<file path="config.mk">
export PLATFORM = ihp-sg13g2
export DESIGN_NAME = axi_wr_traffic_gen
export DESIGN_NICKNAME = d
export VERILOG_FILES = /design/src/rtl/axi_wr_traffic_gen.sv
export SDC_FILE = /design/constraint.sdc
export NUM_CORES = 1
export LEC_CHECK = 0
export BUFFER_PORTS_ARGS = -buffer_cell sg13g2_buf_2
export CORE_MARGIN = 20
export CORE_UTILIZATION = 35
export DETAILED_ROUTE_END_ITERATION = 12
export PLACE_DENSITY = 0.58
export SLEW_MARGIN = 0
export SYNTH_ARGS = -nofsm -noshare
export SYNTH_HDL_FRONTEND = slang
export SYNTH_SLANG_ARGS = --single-unit
</file>
<file path="constraint.sdc">
create_clock -name clk -period 2 [get_ports clk]
set_input_delay 0.2 -clock clk [delete_from_list [all_inputs] [get_ports clk]]
set_output_delay 0.2 -clock clk [all_outputs]
set_load 0.03 [all_outputs]
</file>
<file path="src/rtl/axi_wr_traffic_gen.sv">
// AXI write-channel traffic master: NUM_TXN single-beat writes per start pulse, AW/W decoupled, bounded outstanding B.
// Define AXI_WR_GEN_BCHECK_EN to flag non-OKAY or wrong-ID B responses on the sticky err output.
module axi_wr_traffic_gen #(
  parameter int                ADDR_W      = 32,
  parameter int                DATA_W      = 64,
  parameter int                ID_W        = 4,
  parameter int                NUM_TXN     = 3,
  parameter logic [ADDR_W-1:0] ADDR_BASE   = 32'h4,
  parameter logic [ADDR_W-1:0] ADDR_STRIDE = 32'h100,
  parameter logic [DATA_W-1:0] DATA_SEED   = 64'habcdaaaa12345678,
  parameter logic [DATA_W-1:0] DATA_INC    = 64'h1111111111111111,
  parameter logic [2:0]        AWSIZE      = 3'h2,
  parameter logic [ID_W-1:0]   TXN_ID      = '0,
  parameter int                MAX_OUTST   = 2
) (
  input  logic                clk,
  input  logic                resetn,
  input  logic                start,
  output logic                busy,
  output logic                done,
  output logic                err,
  output logic [ID_W-1:0]     awid,
  output logic [ADDR_W-1:0]   awaddr,
  output logic [2:0]          awsize,
  output logic                awvalid,
  input  logic                awready,
  output logic [DATA_W-1:0]   wdata,
  output logic [DATA_W/8-1:0] wstrb,
  output logic                wlast,
  output logic                wvalid,
  input  logic                wready,
  input  logic [ID_W-1:0]     bid,
  input  logic [1:0]          bresp,
  input  logic                bvalid,
  output logic                bready,
  output logic [7:0]          resp_cnt
);

  // state | meaning
  // IDLE  | after reset, waiting for start
  // ISSUE | presenting AW/W for the run, accepting B
  // DRAIN | every AW and W accepted, waiting for remaining B
  // DONE  | run complete, waiting for next start
  typedef enum logic [1:0] {IDLE, ISSUE, DRAIN, DONE} state_t;

  localparam logic [7:0] NUM_L  = 8'(NUM_TXN);
  localparam logic [3:0] OUTS_L = 4'(MAX_OUTST);

  state_t              state, state_n;
  logic [7:0]          aw_idx, aw_idx_n;
  logic [7:0]          w_idx, w_idx_n;
  logic [3:0]          outst, outst_n;
  logic [7:0]          resp_cnt_n;
  logic [ADDR_W-1:0]   addr_acc, addr_acc_n;
  logic [DATA_W-1:0]   data_acc, data_acc_n;
  logic                awvalid_n, wvalid_n;
  logic                aw_hs, w_hs, b_hs, b_dec, start_ok;

  always_ff @(posedge clk) begin
    if (!resetn) begin
      state    <= IDLE;
      aw_idx   <= 8'd0;
      w_idx    <= 8'd0;
      outst    <= 4'd0;
      resp_cnt <= 8'd0;
      addr_acc <= '0;
      data_acc <= '0;
      awvalid  <= 1'b0;
      wvalid   <= 1'b0;
    end else begin
      state    <= state_n;
      aw_idx   <= aw_idx_n;
      w_idx    <= w_idx_n;
      outst    <= outst_n;
      resp_cnt <= resp_cnt_n;
      addr_acc <= addr_acc_n;
      data_acc <= data_acc_n;
      awvalid  <= awvalid_n;
      wvalid   <= wvalid_n;
    end
  end

  always_comb begin
    aw_hs    = awvalid & awready;
    w_hs     = wvalid & wready;
    b_hs     = bvalid & bready;
    b_dec    = b_hs && (outst != 4'd0);
    start_ok = start && (state == IDLE || state == DONE);

    state_n    = state;
    aw_idx_n   = aw_idx + {7'd0, aw_hs};
    w_idx_n    = w_idx + {7'd0, w_hs};
    resp_cnt_n = resp_cnt + {7'd0, (b_hs && resp_cnt < NUM_L)};
    addr_acc_n = aw_hs ? addr_acc + ADDR_STRIDE : addr_acc;
    data_acc_n = w_hs ? data_acc + DATA_INC : data_acc;
    outst_n    = outst;
    if (aw_hs && !b_dec)
      outst_n = outst + 4'd1;
    else if (!aw_hs && b_dec)
      outst_n = outst - 4'd1;

    case (state)
      IDLE:  if (start_ok) state_n = ISSUE;
      ISSUE: if (aw_idx_n == NUM_L && w_idx_n == NUM_L) state_n = DRAIN;
      DRAIN: if (resp_cnt_n == NUM_L) state_n = DONE;
      DONE:  if (start_ok) state_n = ISSUE;
      default: state_n = IDLE;
    endcase

    if (start_ok) begin
      aw_idx_n   = 8'd0;
      w_idx_n    = 8'd0;
      outst_n    = 4'd0;
      resp_cnt_n = 8'd0;
      addr_acc_n = ADDR_BASE;
      data_acc_n = DATA_SEED;
    end

    // A stalled beat holds; otherwise the next write is presented back-to-back if eligible.
    if (awvalid && !awready)
      awvalid_n = 1'b1;
    else
      awvalid_n = (state_n == ISSUE) && (aw_idx_n < NUM_L) && (outst_n < OUTS_L);

    if (wvalid && !wready)
      wvalid_n = 1'b1;
    else
      wvalid_n = (state_n == ISSUE) && (w_idx_n < aw_idx_n);
  end

  assign busy   = (state == ISSUE) || (state == DRAIN);
  assign bready = busy;
  assign done   = (state == DONE);

  // Payload is masked by valid so idle cycles show zeros.
  assign awaddr = awvalid ? addr_acc : '0;
  assign awsize = awvalid ? AWSIZE : 3'd0;
  assign awid   = awvalid ? TXN_ID : '0;
  assign wdata  = wvalid ? data_acc : '0;
  assign wstrb  = {(DATA_W/8){wvalid}};
  assign wlast  = wvalid;

`ifdef AXI_WR_GEN_BCHECK_EN
  logic err_q;

  always_ff @(posedge clk) begin
    if (!resetn)
      err_q <= 1'b0;
    else if (start_ok)
      err_q <= 1'b0;
    else if (b_hs && (bresp != 2'b00 || bid != TXN_ID))
      err_q <= 1'b1;
  end

  assign err = err_q;
`else
  logic unused_bchk;
  assign unused_bchk = ^{bid, bresp};
  assign err = 1'b0;
`endif

endmodule

</file>
==> summary.md, run 1 <==
| Metric | Value |
|---|---|
| P&R area growth vs syn | 24.36% |
| Antenna diode count | 0 |
| Layout Skew | between 0.003 and 0.004 ns |
| CTS Root Cell | buf_8 |
| Delay-heaviest family, CP | compound AO/OA/AOI/OAI gates |
| Synth cell types | 35 |
| Mean Syn Cell Area | 14.55 sq um |
| Rel. slew slack | 0.8722 |
| WP buf/inv | 1 |
| Req. time, crit path | ~2.2 ns |
| CORE AREA | around 36000 sq um |
| Status | finished, violations left |
| Crit-path max cell delay | approximately 0.29 ns |
| Mapped cell area | between 10000 and 15000 sq um |
| Share of layout cells above drive strength 1 | 0.1459 |
| Violated checks | fanout limit |
| Final setup viols | 0 |
| Crit. End Element | flip-flop |
| Metal3 wire len | approximately 11 mm |
| Crit path time final | 1.827 ns |
| Nets | 1166 |
| Area after DPL | ~15000 sq um |
| First-pass GRT wire length | approximately 40 mm |
| Fin crit share | 0.9136 |
| Max Slew Vio Count | 0 |
| Flops & latches, synth | roughly 120 |
| Startpoint types | flip-flop |
| Area leader, netlist | dfrbpq_1 |
| Starting Density | 0.3595 |
| Synth area leaders | dfrbpq_1, and2_1, xnor2_1 |
| Post-DP HPWL | between 20 and 25 mm |
| Routed WL | 25.60 mm |
| Slowest-stage cell, CP | o21ai_1 |
| IO Count | 138 |
| Via-per-instance ratio | 5.318 |
| Die H | around 230 microns |
| Final hold violations | 0 |
| N_taps | 0 |
| CP Class | reg -> reg |
| Fillcell total | between 2000 and 2500 |
| CTS tree | done |
| Crit-path cells | nand4_1, a221oi_1, buf_2, a221oi_1, o21ai_1, a21o_2, a21o_2, nand3_1, a221oi_1 |
| Vias in the first global route | 6242 |
| Unrepaired setup endpoints after global routing | false |
| Routed len/inst | around 22 microns |
| CTS Buf Count | slightly below 50 |
| Die W | roughly 230 microns |
| Worst-Margin Slew | between 0.3 and 0.4 ns |
| DRT Metal2 WL | around 14 mm |
| Clock tree buffer depth | 3 |
| Sink Count | about 120 |
| Clock latency at the later pin of the worst-skew pair | 0.36 ns |
| Commonest cells after routing, fill and taps aside | nor2_1, dfrbpq_1, tiehi |
| Ys Warns | 1 |
| PortBufs | around 110 |
| Max IR drop VDD | 7.330 mV |
| Initial antenna violation count | 0 |
| Largest net degree at the start of global routing | 17 |
| Synthesized instance count | 901 |
| Top_reg_cell synth | dfrbpq_1 |
| Leak | between 1000 and 1500 nW |
| Max-cap violation count | 0 |
| Pwr/cell area | 416.7 nW/um^2 |
| Starting DRT DRC Count | around 250 |
| Worst path arrival time | 2.05 ns |
| Row count | 50 |
| Post-synth top area share | 0.4297 |
| Max-fanout violation count | 1 |
| RD Place Congestion | between 0.5 and 0.6 |
| Post-route cell area | ~16000 sq um |
| Commonest non-fill, non-tap cell in the layout | nor2_1 |
| Maximum fanout along the worst path | 6 |
| DR vias | between 6000 and 7000 |
| Max Fclk | approximately 550 MHz |
| Worst min path class | in -> reg |
| Worst-path clk slew | 0.02 ns |
| DRC | 0 |
| DR WL Metal4 | ~470 microns |
| Max H-tree Level | 5 |
| Post-route setup TNS | 0 ns |
| Post-layout util | 0.4471 |
| Hold WS | a little under 0.06 ns |
| Die area | 54540 sq um |
| GR Util All Layers | 0.06263 |
| ANT nets after route | 0 |
| Overflow left after global routing | 0 |
| Cell mode on critical path | a221oi_1 |
| Sequential share of the synthesized area | 0.4297 |
| DRT Pass-1 Iters | 4 |
| Total power | approximately 6.8 mW |
==> metrics by stage <==
step,worst slack (ns),std cells
after global placement,0.1319,1102
after floorplan,0.3440,1034
final,0.1727,1165
after global routing,0.001104,1165
after CTS,0.09147,1164
after detailed placement,0.1094,1102
==> cell families (layout without fill, tap and decap cells) <==
| logic type | after synthesis | count (layout) | share of synthesized area |
|---|---|---|---|
| AO/OA/AOI/OAI | 123 | 123 | 0.09506 |
| flip-flops | 115 | 115 | 0.4297 |
| other | 2 | 135 | 0.001107 |
| buffers and inverters | 139 | 270 | 0.07625 |
| multiplexers | 4 | 4 | 0.005536 |
| XOR/XNOR | 98 | 98 | 0.1085 |
| AND/OR/NAND/NOR | 420 | 420 | 0.2838 |
==> worst reg2reg max path: cells and delay by family (launching register included) <==
kind	cells	stage delay [ns]
DFF	1	0.23
and+or+nand+nor	2	0.26
buffers and inverters	1	0.13
AOI/OAI and AO/OA	6	1.09
==> metal layers <==
layer / vias to the layer above / GRT usage / share of wire
Metal3: 82 / 0.1012 / 0.44
Metal4: 0 / 0 / 0.018
Metal1: 3425 / - / -
Metal2: 2689 / 0.1550 / 0.54
Metal5: - / 0 / 0
==> where the power goes <==
group	total [mW]	internal (mW)	switching, mW
Clock	3.29	2.38	0.909
Sequential	3.24	3.19	0.0477
Combinational	0.265	0.0792	0.186
==> worst paths after layout <==
path | start | endpoint | slack, ns | depth (start not counted)
max | data_acc[0] | data_acc[47] | 0.17 | 9
min | resetn | state[0] | 0.06 | 2
max reg2reg | data_acc[0] | data_acc[47] | 0.17 | 9
min reg2reg | resp_cnt[1] | resp_cnt[1] | 0.31 | 2
==> state kept, by name (all words and copies together), names as in the netlist <==
name	cells
data_acc	64
addr_acc	25
aw_idx	8
w_idx	8
outst	4
resp_cnt	2
state	2
awvalid	1
wlast	1
==> cells in the mapped netlist, types with 5 or more instances <==
cell type	instances
a21o_1	9
a21oi_1	66
a221oi_1	14
a22oi_1	6
and2_1	103
and3_1	11
and4_1	5
buf_1	93
buf_2	8
dfrbpq_1	115
inv_1	35
nand2_1	51
nand2b_1	10
nand3_1	43
nand3b_1	6
nand4_1	22
nor2_1	116
nor2b_1	11
nor3_1	16
nor4_1	10
o21ai_1	26
or2_1	6
xnor2_1	62
xor2_1	36
==> repair_timing <==
item | 4_1_cts | 5_1_grt
gates resized for setup | 0 | 1
endpoints found under the setup margin | 0 | 18
hold buffers | 0 | 0
setup buffers | 0 | 1
==> final cells by class <==
class | count | area (sq um) | area share
Clock inverter | 13 | 70.76 | 0.004340
Timing Repair Buffer | 173 | 1462 | 0.08970
Tie cell | 135 | 979.8 | 0.06009
Sequential cell | 115 | 5634 | 0.3455
Clock buffer | 49 | 1504 | 0.09225
Multi-Input combinational cell | 645 | 6463 | 0.3964
Inverter | 35 | 190.5 | 0.01168
Power figures use the tool's default switching activity.
==> inputs of run 2 (changes only) <==
--- a/config.mk
+++ b/config.mk
@@ -9,6 +9,7 @@
 export CORE_MARGIN = 20
 export CORE_UTILIZATION = 35
 export DETAILED_ROUTE_END_ITERATION = 12
+export GPL_ROUTABILITY_DRIVEN = 0
 export PLACE_DENSITY = 0.58
 export SLEW_MARGIN = 0
 export SYNTH_ARGS = -nofsm -noshare
==> constraint.sdc (replaced) <==
create_clock -name clk -period 2 [get_ports clk]
set_input_delay 0.2 -clock clk [delete_from_list [all_inputs] [get_ports clk]]
set_output_delay 0.2 -clock clk [all_outputs]
set_load 0.05 [all_outputs]
==> summary.md, run 2 (synthesis results as in run 1) <==
| Metric | Value |
|---|---|
| Status | finished, violations left |
| Nets | ~1200 |
| Die W | approximately 230 microns |
| Fin crit share | 0.9088 |
| Crit-path max cell delay | between 0.2 and 0.3 ns |
| Worst-Margin Slew | ~0.32 ns |
| Unrepaired setup endpoints after global routing | false |
| Routed WL | roughly 26 mm |
| Largest net degree at the start of global routing | 17 |
| Crit. End Element | flip-flop |
| Max-fanout violation count | 1 |
| Max Slew Vio Count | 0 |
| Startpoint types | flip-flop |
| Largest registers | data_acc: 64 flops, addr_acc: 25 flops |
| Layout Skew | slightly above 0.006 ns |
| Max H-tree Level | 5 |
| Sink Count | ~120 |
| Reg2Reg Setup Slack | around 0.18 ns |
| Post-route setup TNS | 0 ns |
| Via-per-instance ratio | 5.265 |
| Commonest cells after routing, fill and taps aside | nor2_1, dfrbpq_1, tiehi |
| IO Count | around 140 |
| Worst min path class | in -> reg |
| Maximum fanout along the worst path | 6 |
| Vias in the first global route | between 6000 and 7000 |
| N_taps | 0 |
| Placed cell count | around 1100 |
| CTS Root Cell | buf_8 |
| DRT Pass-1 Iters | 4 |
| Worst path arrival time | approximately 2.1 ns |
| DRC | 0 |
| Share of layout cells above drive strength 1 | 0.1459 |
| Crit path time final | between 1.5 and 2 ns |
| Row count | 50 |
| Fin cells | 1165 |
| Commonest non-fill, non-tap cell in the layout | nor2_1 |
| Antenna diode count | 0 |
| Post-DP HPWL | roughly 20 mm |
| Starting DRT DRC Count | approximately 330 |
| Worst slack, placed | roughly 0.11 ns |
| Clock latency at the later pin of the worst-skew pair | 0.37 ns |
| Worst-path clk slew | about 0.020 ns |
| Slowest-stage cell, CP | a221oi_1 |
| Max Fclk | 550.2 MHz |
| PortBufs | approximately 110 |
| Largest Register | data_acc |
| Crit-path cells | nand4_1, a221oi_1, a221oi_1, nor4_1, o21ai_1, nor3_1, xnor2_1, a21oi_1 |
| Cell mode on critical path | a221oi_1 |
| Clock tree buffer depth | 3 |
| ANT nets after route | 0 |
| Max IR drop VDD | 11.40 mV |
| P&R area growth vs syn | 24.36% |
| Initial antenna violation count | 0 |
| Violated checks | fanout limit |
| DR vias | ~6000 |
| Pwr/cell area | 419.5 nW/um^2 |
| CORE AREA | 36470 sq um |
| Die H | between 200 and 250 microns |
| Starting Density | 0.3595 |
| Cts hold-fix bufs | 0 |
| Rel. slew slack | 0.8708 |
| Max-cap violation count | 0 |
| Smallest setup slack after layout | around 0.18 ns |
| Max reg flops | 64 |
| Routed len/inst | about 22 microns |
| Leak | about 1300 nW |
| CP Class | reg -> reg |
| Die area | between 50000 and 60000 sq um |
| Overflow left after global routing | 0 |
| CTS Buf Count | 49 |
| First-pass GRT wire length | around 41 mm |
| GR Util All Layers | 0.06336 |
| Final setup viols | 0 |
| Req. time, crit path | 2.23 ns |
| CTS tree | done |
| Final hold violations | 0 |
| Total power | slightly below 7 mW |
run 2: cell counts in the layout (fill, tap and decap cells not counted):
Identical to the previous run, type by type.
run 2: path summary, 6_finish.rpt:
| kind | cells after the start | endpoint | startpoint |
|---|---|---|---|
| worst max-delay path | 8 | data_acc[55] | data_acc[0] |
| worst min-delay path | 3 | addr_acc[2] | resetn |
| worst max register to register | 8 | data_acc[55] | data_acc[0] |
| worst min register to register | 2 | addr_acc[2] | addr_acc[2] |
run 2: area by class of cell:
cell class | instances | area (sq um)
fill | 2283 | 20170
tie | 135 | 979.8
timing repair buffer | 173 | 1462
sequential | 115 | 5634
multi-input combinational | 645 | 6463
clock buffer | 49 | 1504
clock inverter | 13 | 70.76
inverter | 35 | 190.5
run 2: per-layer routing:
layer / global-route usage / vias to the layer above / wire [microns]
Metal4: 0.002964 / 0 / 644
Metal5: 0 / - / 0
Metal3: 0.09874 / 75 / 10890
Metal1: - / 3415 / -
Metal2: 0.1585 / 2644 / 14310
run 2: worst max-delay path, delay by kind of cell, from the launching register on:
kind	cells	cell delay [ns]
AO/OA/AOI/OAI	4	0.74
AND/OR/NAND/NOR	3	0.59
flip-flops	1	0.23
XOR/XNOR	1	0.13
run 2: power breakdown:
group	switching (mW)	internal (mW)
registers	0.0471	3.19
clock network	0.929	2.38
logic	0.211	0.0795
run 2: stage by stage:
| step | hold WS (ns) | instance area (sq um) | utilization |
|---|---|---|---|
| 2_1_floorplan | 0.2846 | 14080 | - |
| 3_3_place_gp | 0.3113 | 14720 | 0.4036 |
| 3_5_place_dp | 0.3133 | 14720 | 0.4036 |
| 4_1_cts | 0.03633 | 16290 | 0.4468 |
| 5_1_grt | 0.03628 | 16300 | 0.4471 |
| 6_report | 0.04484 | 16300 | 0.4471 |
run 2: repair_timing:
| action | in CTS | in global routing |
|---|---|---|
| setup buffers | 0 | 1 |
| endpoints found under the setup margin | 0 | 10 |
| gates resized for setup | 0 | 1 |
==> inputs of run 3 (changes only) <==
==> constraint.sdc (replaced) <==
create_clock -name clk -period 1.9 [get_ports clk]
set_input_delay 0.19 -clock clk [delete_from_list [all_inputs] [get_ports clk]]
set_output_delay 0.19 -clock clk [all_outputs]
set_load 0.05 [all_outputs]
==> summary.md, run 3 (synthesis results as in run 1) <==
| Metric | Value |
|---|---|
| Status | finished, violations left |
| Violated checks | fanout limit |
| IO Count | 138 |
| Clock Power Share | 0.485 |
| Max-fanout violation count | 1 |
| Routed WL | approximately 26 mm |
| Clock latency at the later pin of the worst-skew pair | ~0.36 ns |
| First-pass GRT wire length | around 41 mm |
| N_taps | 0 |
| Final hold violations | 0 |
| Post-route cell area | approximately 16000 sq um |
| Die H | 233.5 microns |
| CTS Root Cell | buf_8 |
| Cts hold-fix bufs | 0 |
| P&R area growth vs syn | 24.94% |
| Pint | just under 6 mW |
| PortBufs | ~110 |
| Pwr/cell area | 440.3 nW/um^2 |
| DR vias | between 6000 and 7000 |
| Maximum fanout along the worst path | 5 |
| Switching share of power | 0.1747 |
| Worst path arrival time | about 2 ns |
| Req. time, crit path | around 2.1 ns |
| CTS tree | done |
| Largest Register | data_acc |
| Fillcell total | ~2300 |
| Sink Count | between 100 and 150 |
| Final setup viols | 0 |
| Antenna diode count | 0 |
| Starting Density | 0.3595 |
| Max-cap violation count | 0 |
| Commonest non-fill, non-tap cell in the layout | buf_2 |
| Die area | about 55000 sq um |
| Max Fclk | 572.6 MHz |
| Largest net degree at the start of global routing | 17 |
| Crit path time final | between 1.5 and 2 ns |
| Worst min path class | in -> reg |
| Starting DRT DRC Count | between 200 and 250 |
| Routed len/inst | ~22 microns |
| Via-per-instance ratio | about 5.3 |
| Sw Pwr | approximately 1.3 mW |
| Startpoint types | flip-flop |
| Layout Skew | roughly 0.005 ns |
| Post-DP HPWL | between 20 and 25 mm |
| Clock tree buffer depth | 3 |
| Sequential Power Share | 0.472 |
| Crit. End Element | flip-flop |
| Worst-path clk slew | 0.02 ns |
| Initial antenna violation count | 0 |
| Total power | roughly 7.2 mW |
| Die W | 233.5 microns |
| Vias in the first global route | 6303 |
| Max IR drop VDD | 33.19 mV |
| Share of layout cells above drive strength 1 | 0.1502 |
| Largest registers | data_acc: 64 flops, addr_acc: 25 flops |
| Worst-Margin Slew | between 0.2 and 0.3 ns |
| DRT Pass-1 Iters | 4 |
| Nets | 1173 |
| Gate power share | 0.043 |
| Commonest cells after routing, fill and taps aside | buf_2, nor2_1, tiehi |
| DRC | 0 |
| Fin crit share | 0.9192 |
| Overflow left after global routing | 0 |
| GR Util All Layers | 0.06443 |
| Max Slew Vio Count | 0 |
| CTS Buf Count | 49 |
| Max reg flops | 64 |
| CP Class | reg -> reg |
| CORE AREA | roughly 36000 sq um |
| Area after DPL | between 10000 and 15000 sq um |
| Row count | 50 |
| ANT nets after route | 0 |
| Max H-tree Level | 5 |
| Leak | roughly 1300 nW |
| Rel. slew slack | 0.8825 |
run 3: layout make-up:
class / count / area (sq um) / area share
clock buffers: 49 / 1504 / 0.09183
clock inverters: 13 / 70.76 / 0.004320
tie cells: 135 / 979.8 / 0.05981
repair buffers: 180 / 1526 / 0.09315
flip-flops and latches: 115 / 5636 / 0.3440
inverters: 35 / 190.5 / 0.01163
multi-input cells: 645 / 6474 / 0.3952
run 3: per-stage QoR:
step	hold WS (ns)	setup TNS [ns]	std cells	setup slack [ns]	utilization
floorplan	0.2746	0	1034	0.1811	-
global placement	0.3068	0	1106	0.06334	0.4046
detailed placement	0.3080	0	1106	0.01139	0.4046
CTS	0.02118	0	1168	0.001028	0.4479
global route	0.01878	-0.01295	1172	-0.01295	0.4492
finish	0.03669	0	1172	0.1534	0.4492
run 3: path summary, 6_finish.rpt:
| path | start | endpoint | slack [ns] | depth (start not counted) |
|---|---|---|---|---|
| worst min register to register | outst[3] | outst[2] | 0.31 | 2 |
| worst min-delay path | resetn | state[0] | 0.04 | 2 |
| worst max-delay path | data_acc[3] | data_acc[47] | 0.15 | 11 |
| worst max register to register | data_acc[3] | data_acc[47] | 0.15 | 11 |
run 3: repair_timing:
action / 4_1_cts / 5_1_grt
resized for setup: 1 / 3
endpoints found under the setup margin: 3 / 33
setup buffers: 0 / 4
pin swaps: 1 / 5
cloned: 0 / 0
run 3: worst max-delay path, cell delays in order (launching register included):
cell and delay, ns:
dfrbpq_1 0.20, nand4_1 0.17, a221oi_1 0.16, buf_2 0.12
buf_1 0.07, a221oi_1 0.10, o21ai_1 0.13, buf_2 0.13
a21o_2 0.14, a21o_2 0.15, nand3_1 0.09, a221oi_1 0.15
run 3: layer usage:
metal	track usage	wire (microns)	vias up
Metal5	0	0	-
Metal1	-	-	3422
Metal3	0.1009	11120	67
Metal2	0.1636	14860	2669
Metal4	0	208	0
run 3: power by group through the flow:
stage | Combinational (mW) | Clock [mW] | Sequential [mW]
after floorplan | 0.249 | 0 | 3.41
after global placement | 0.303 | 0 | 3.43
after detailed placement | 0.305 | 0 | 3.43
after CTS | 0.307 | 3.55 | 3.41
after global routing | 0.346 | 3.68 | 3.41
final | 0.309 | 3.50 | 3.41
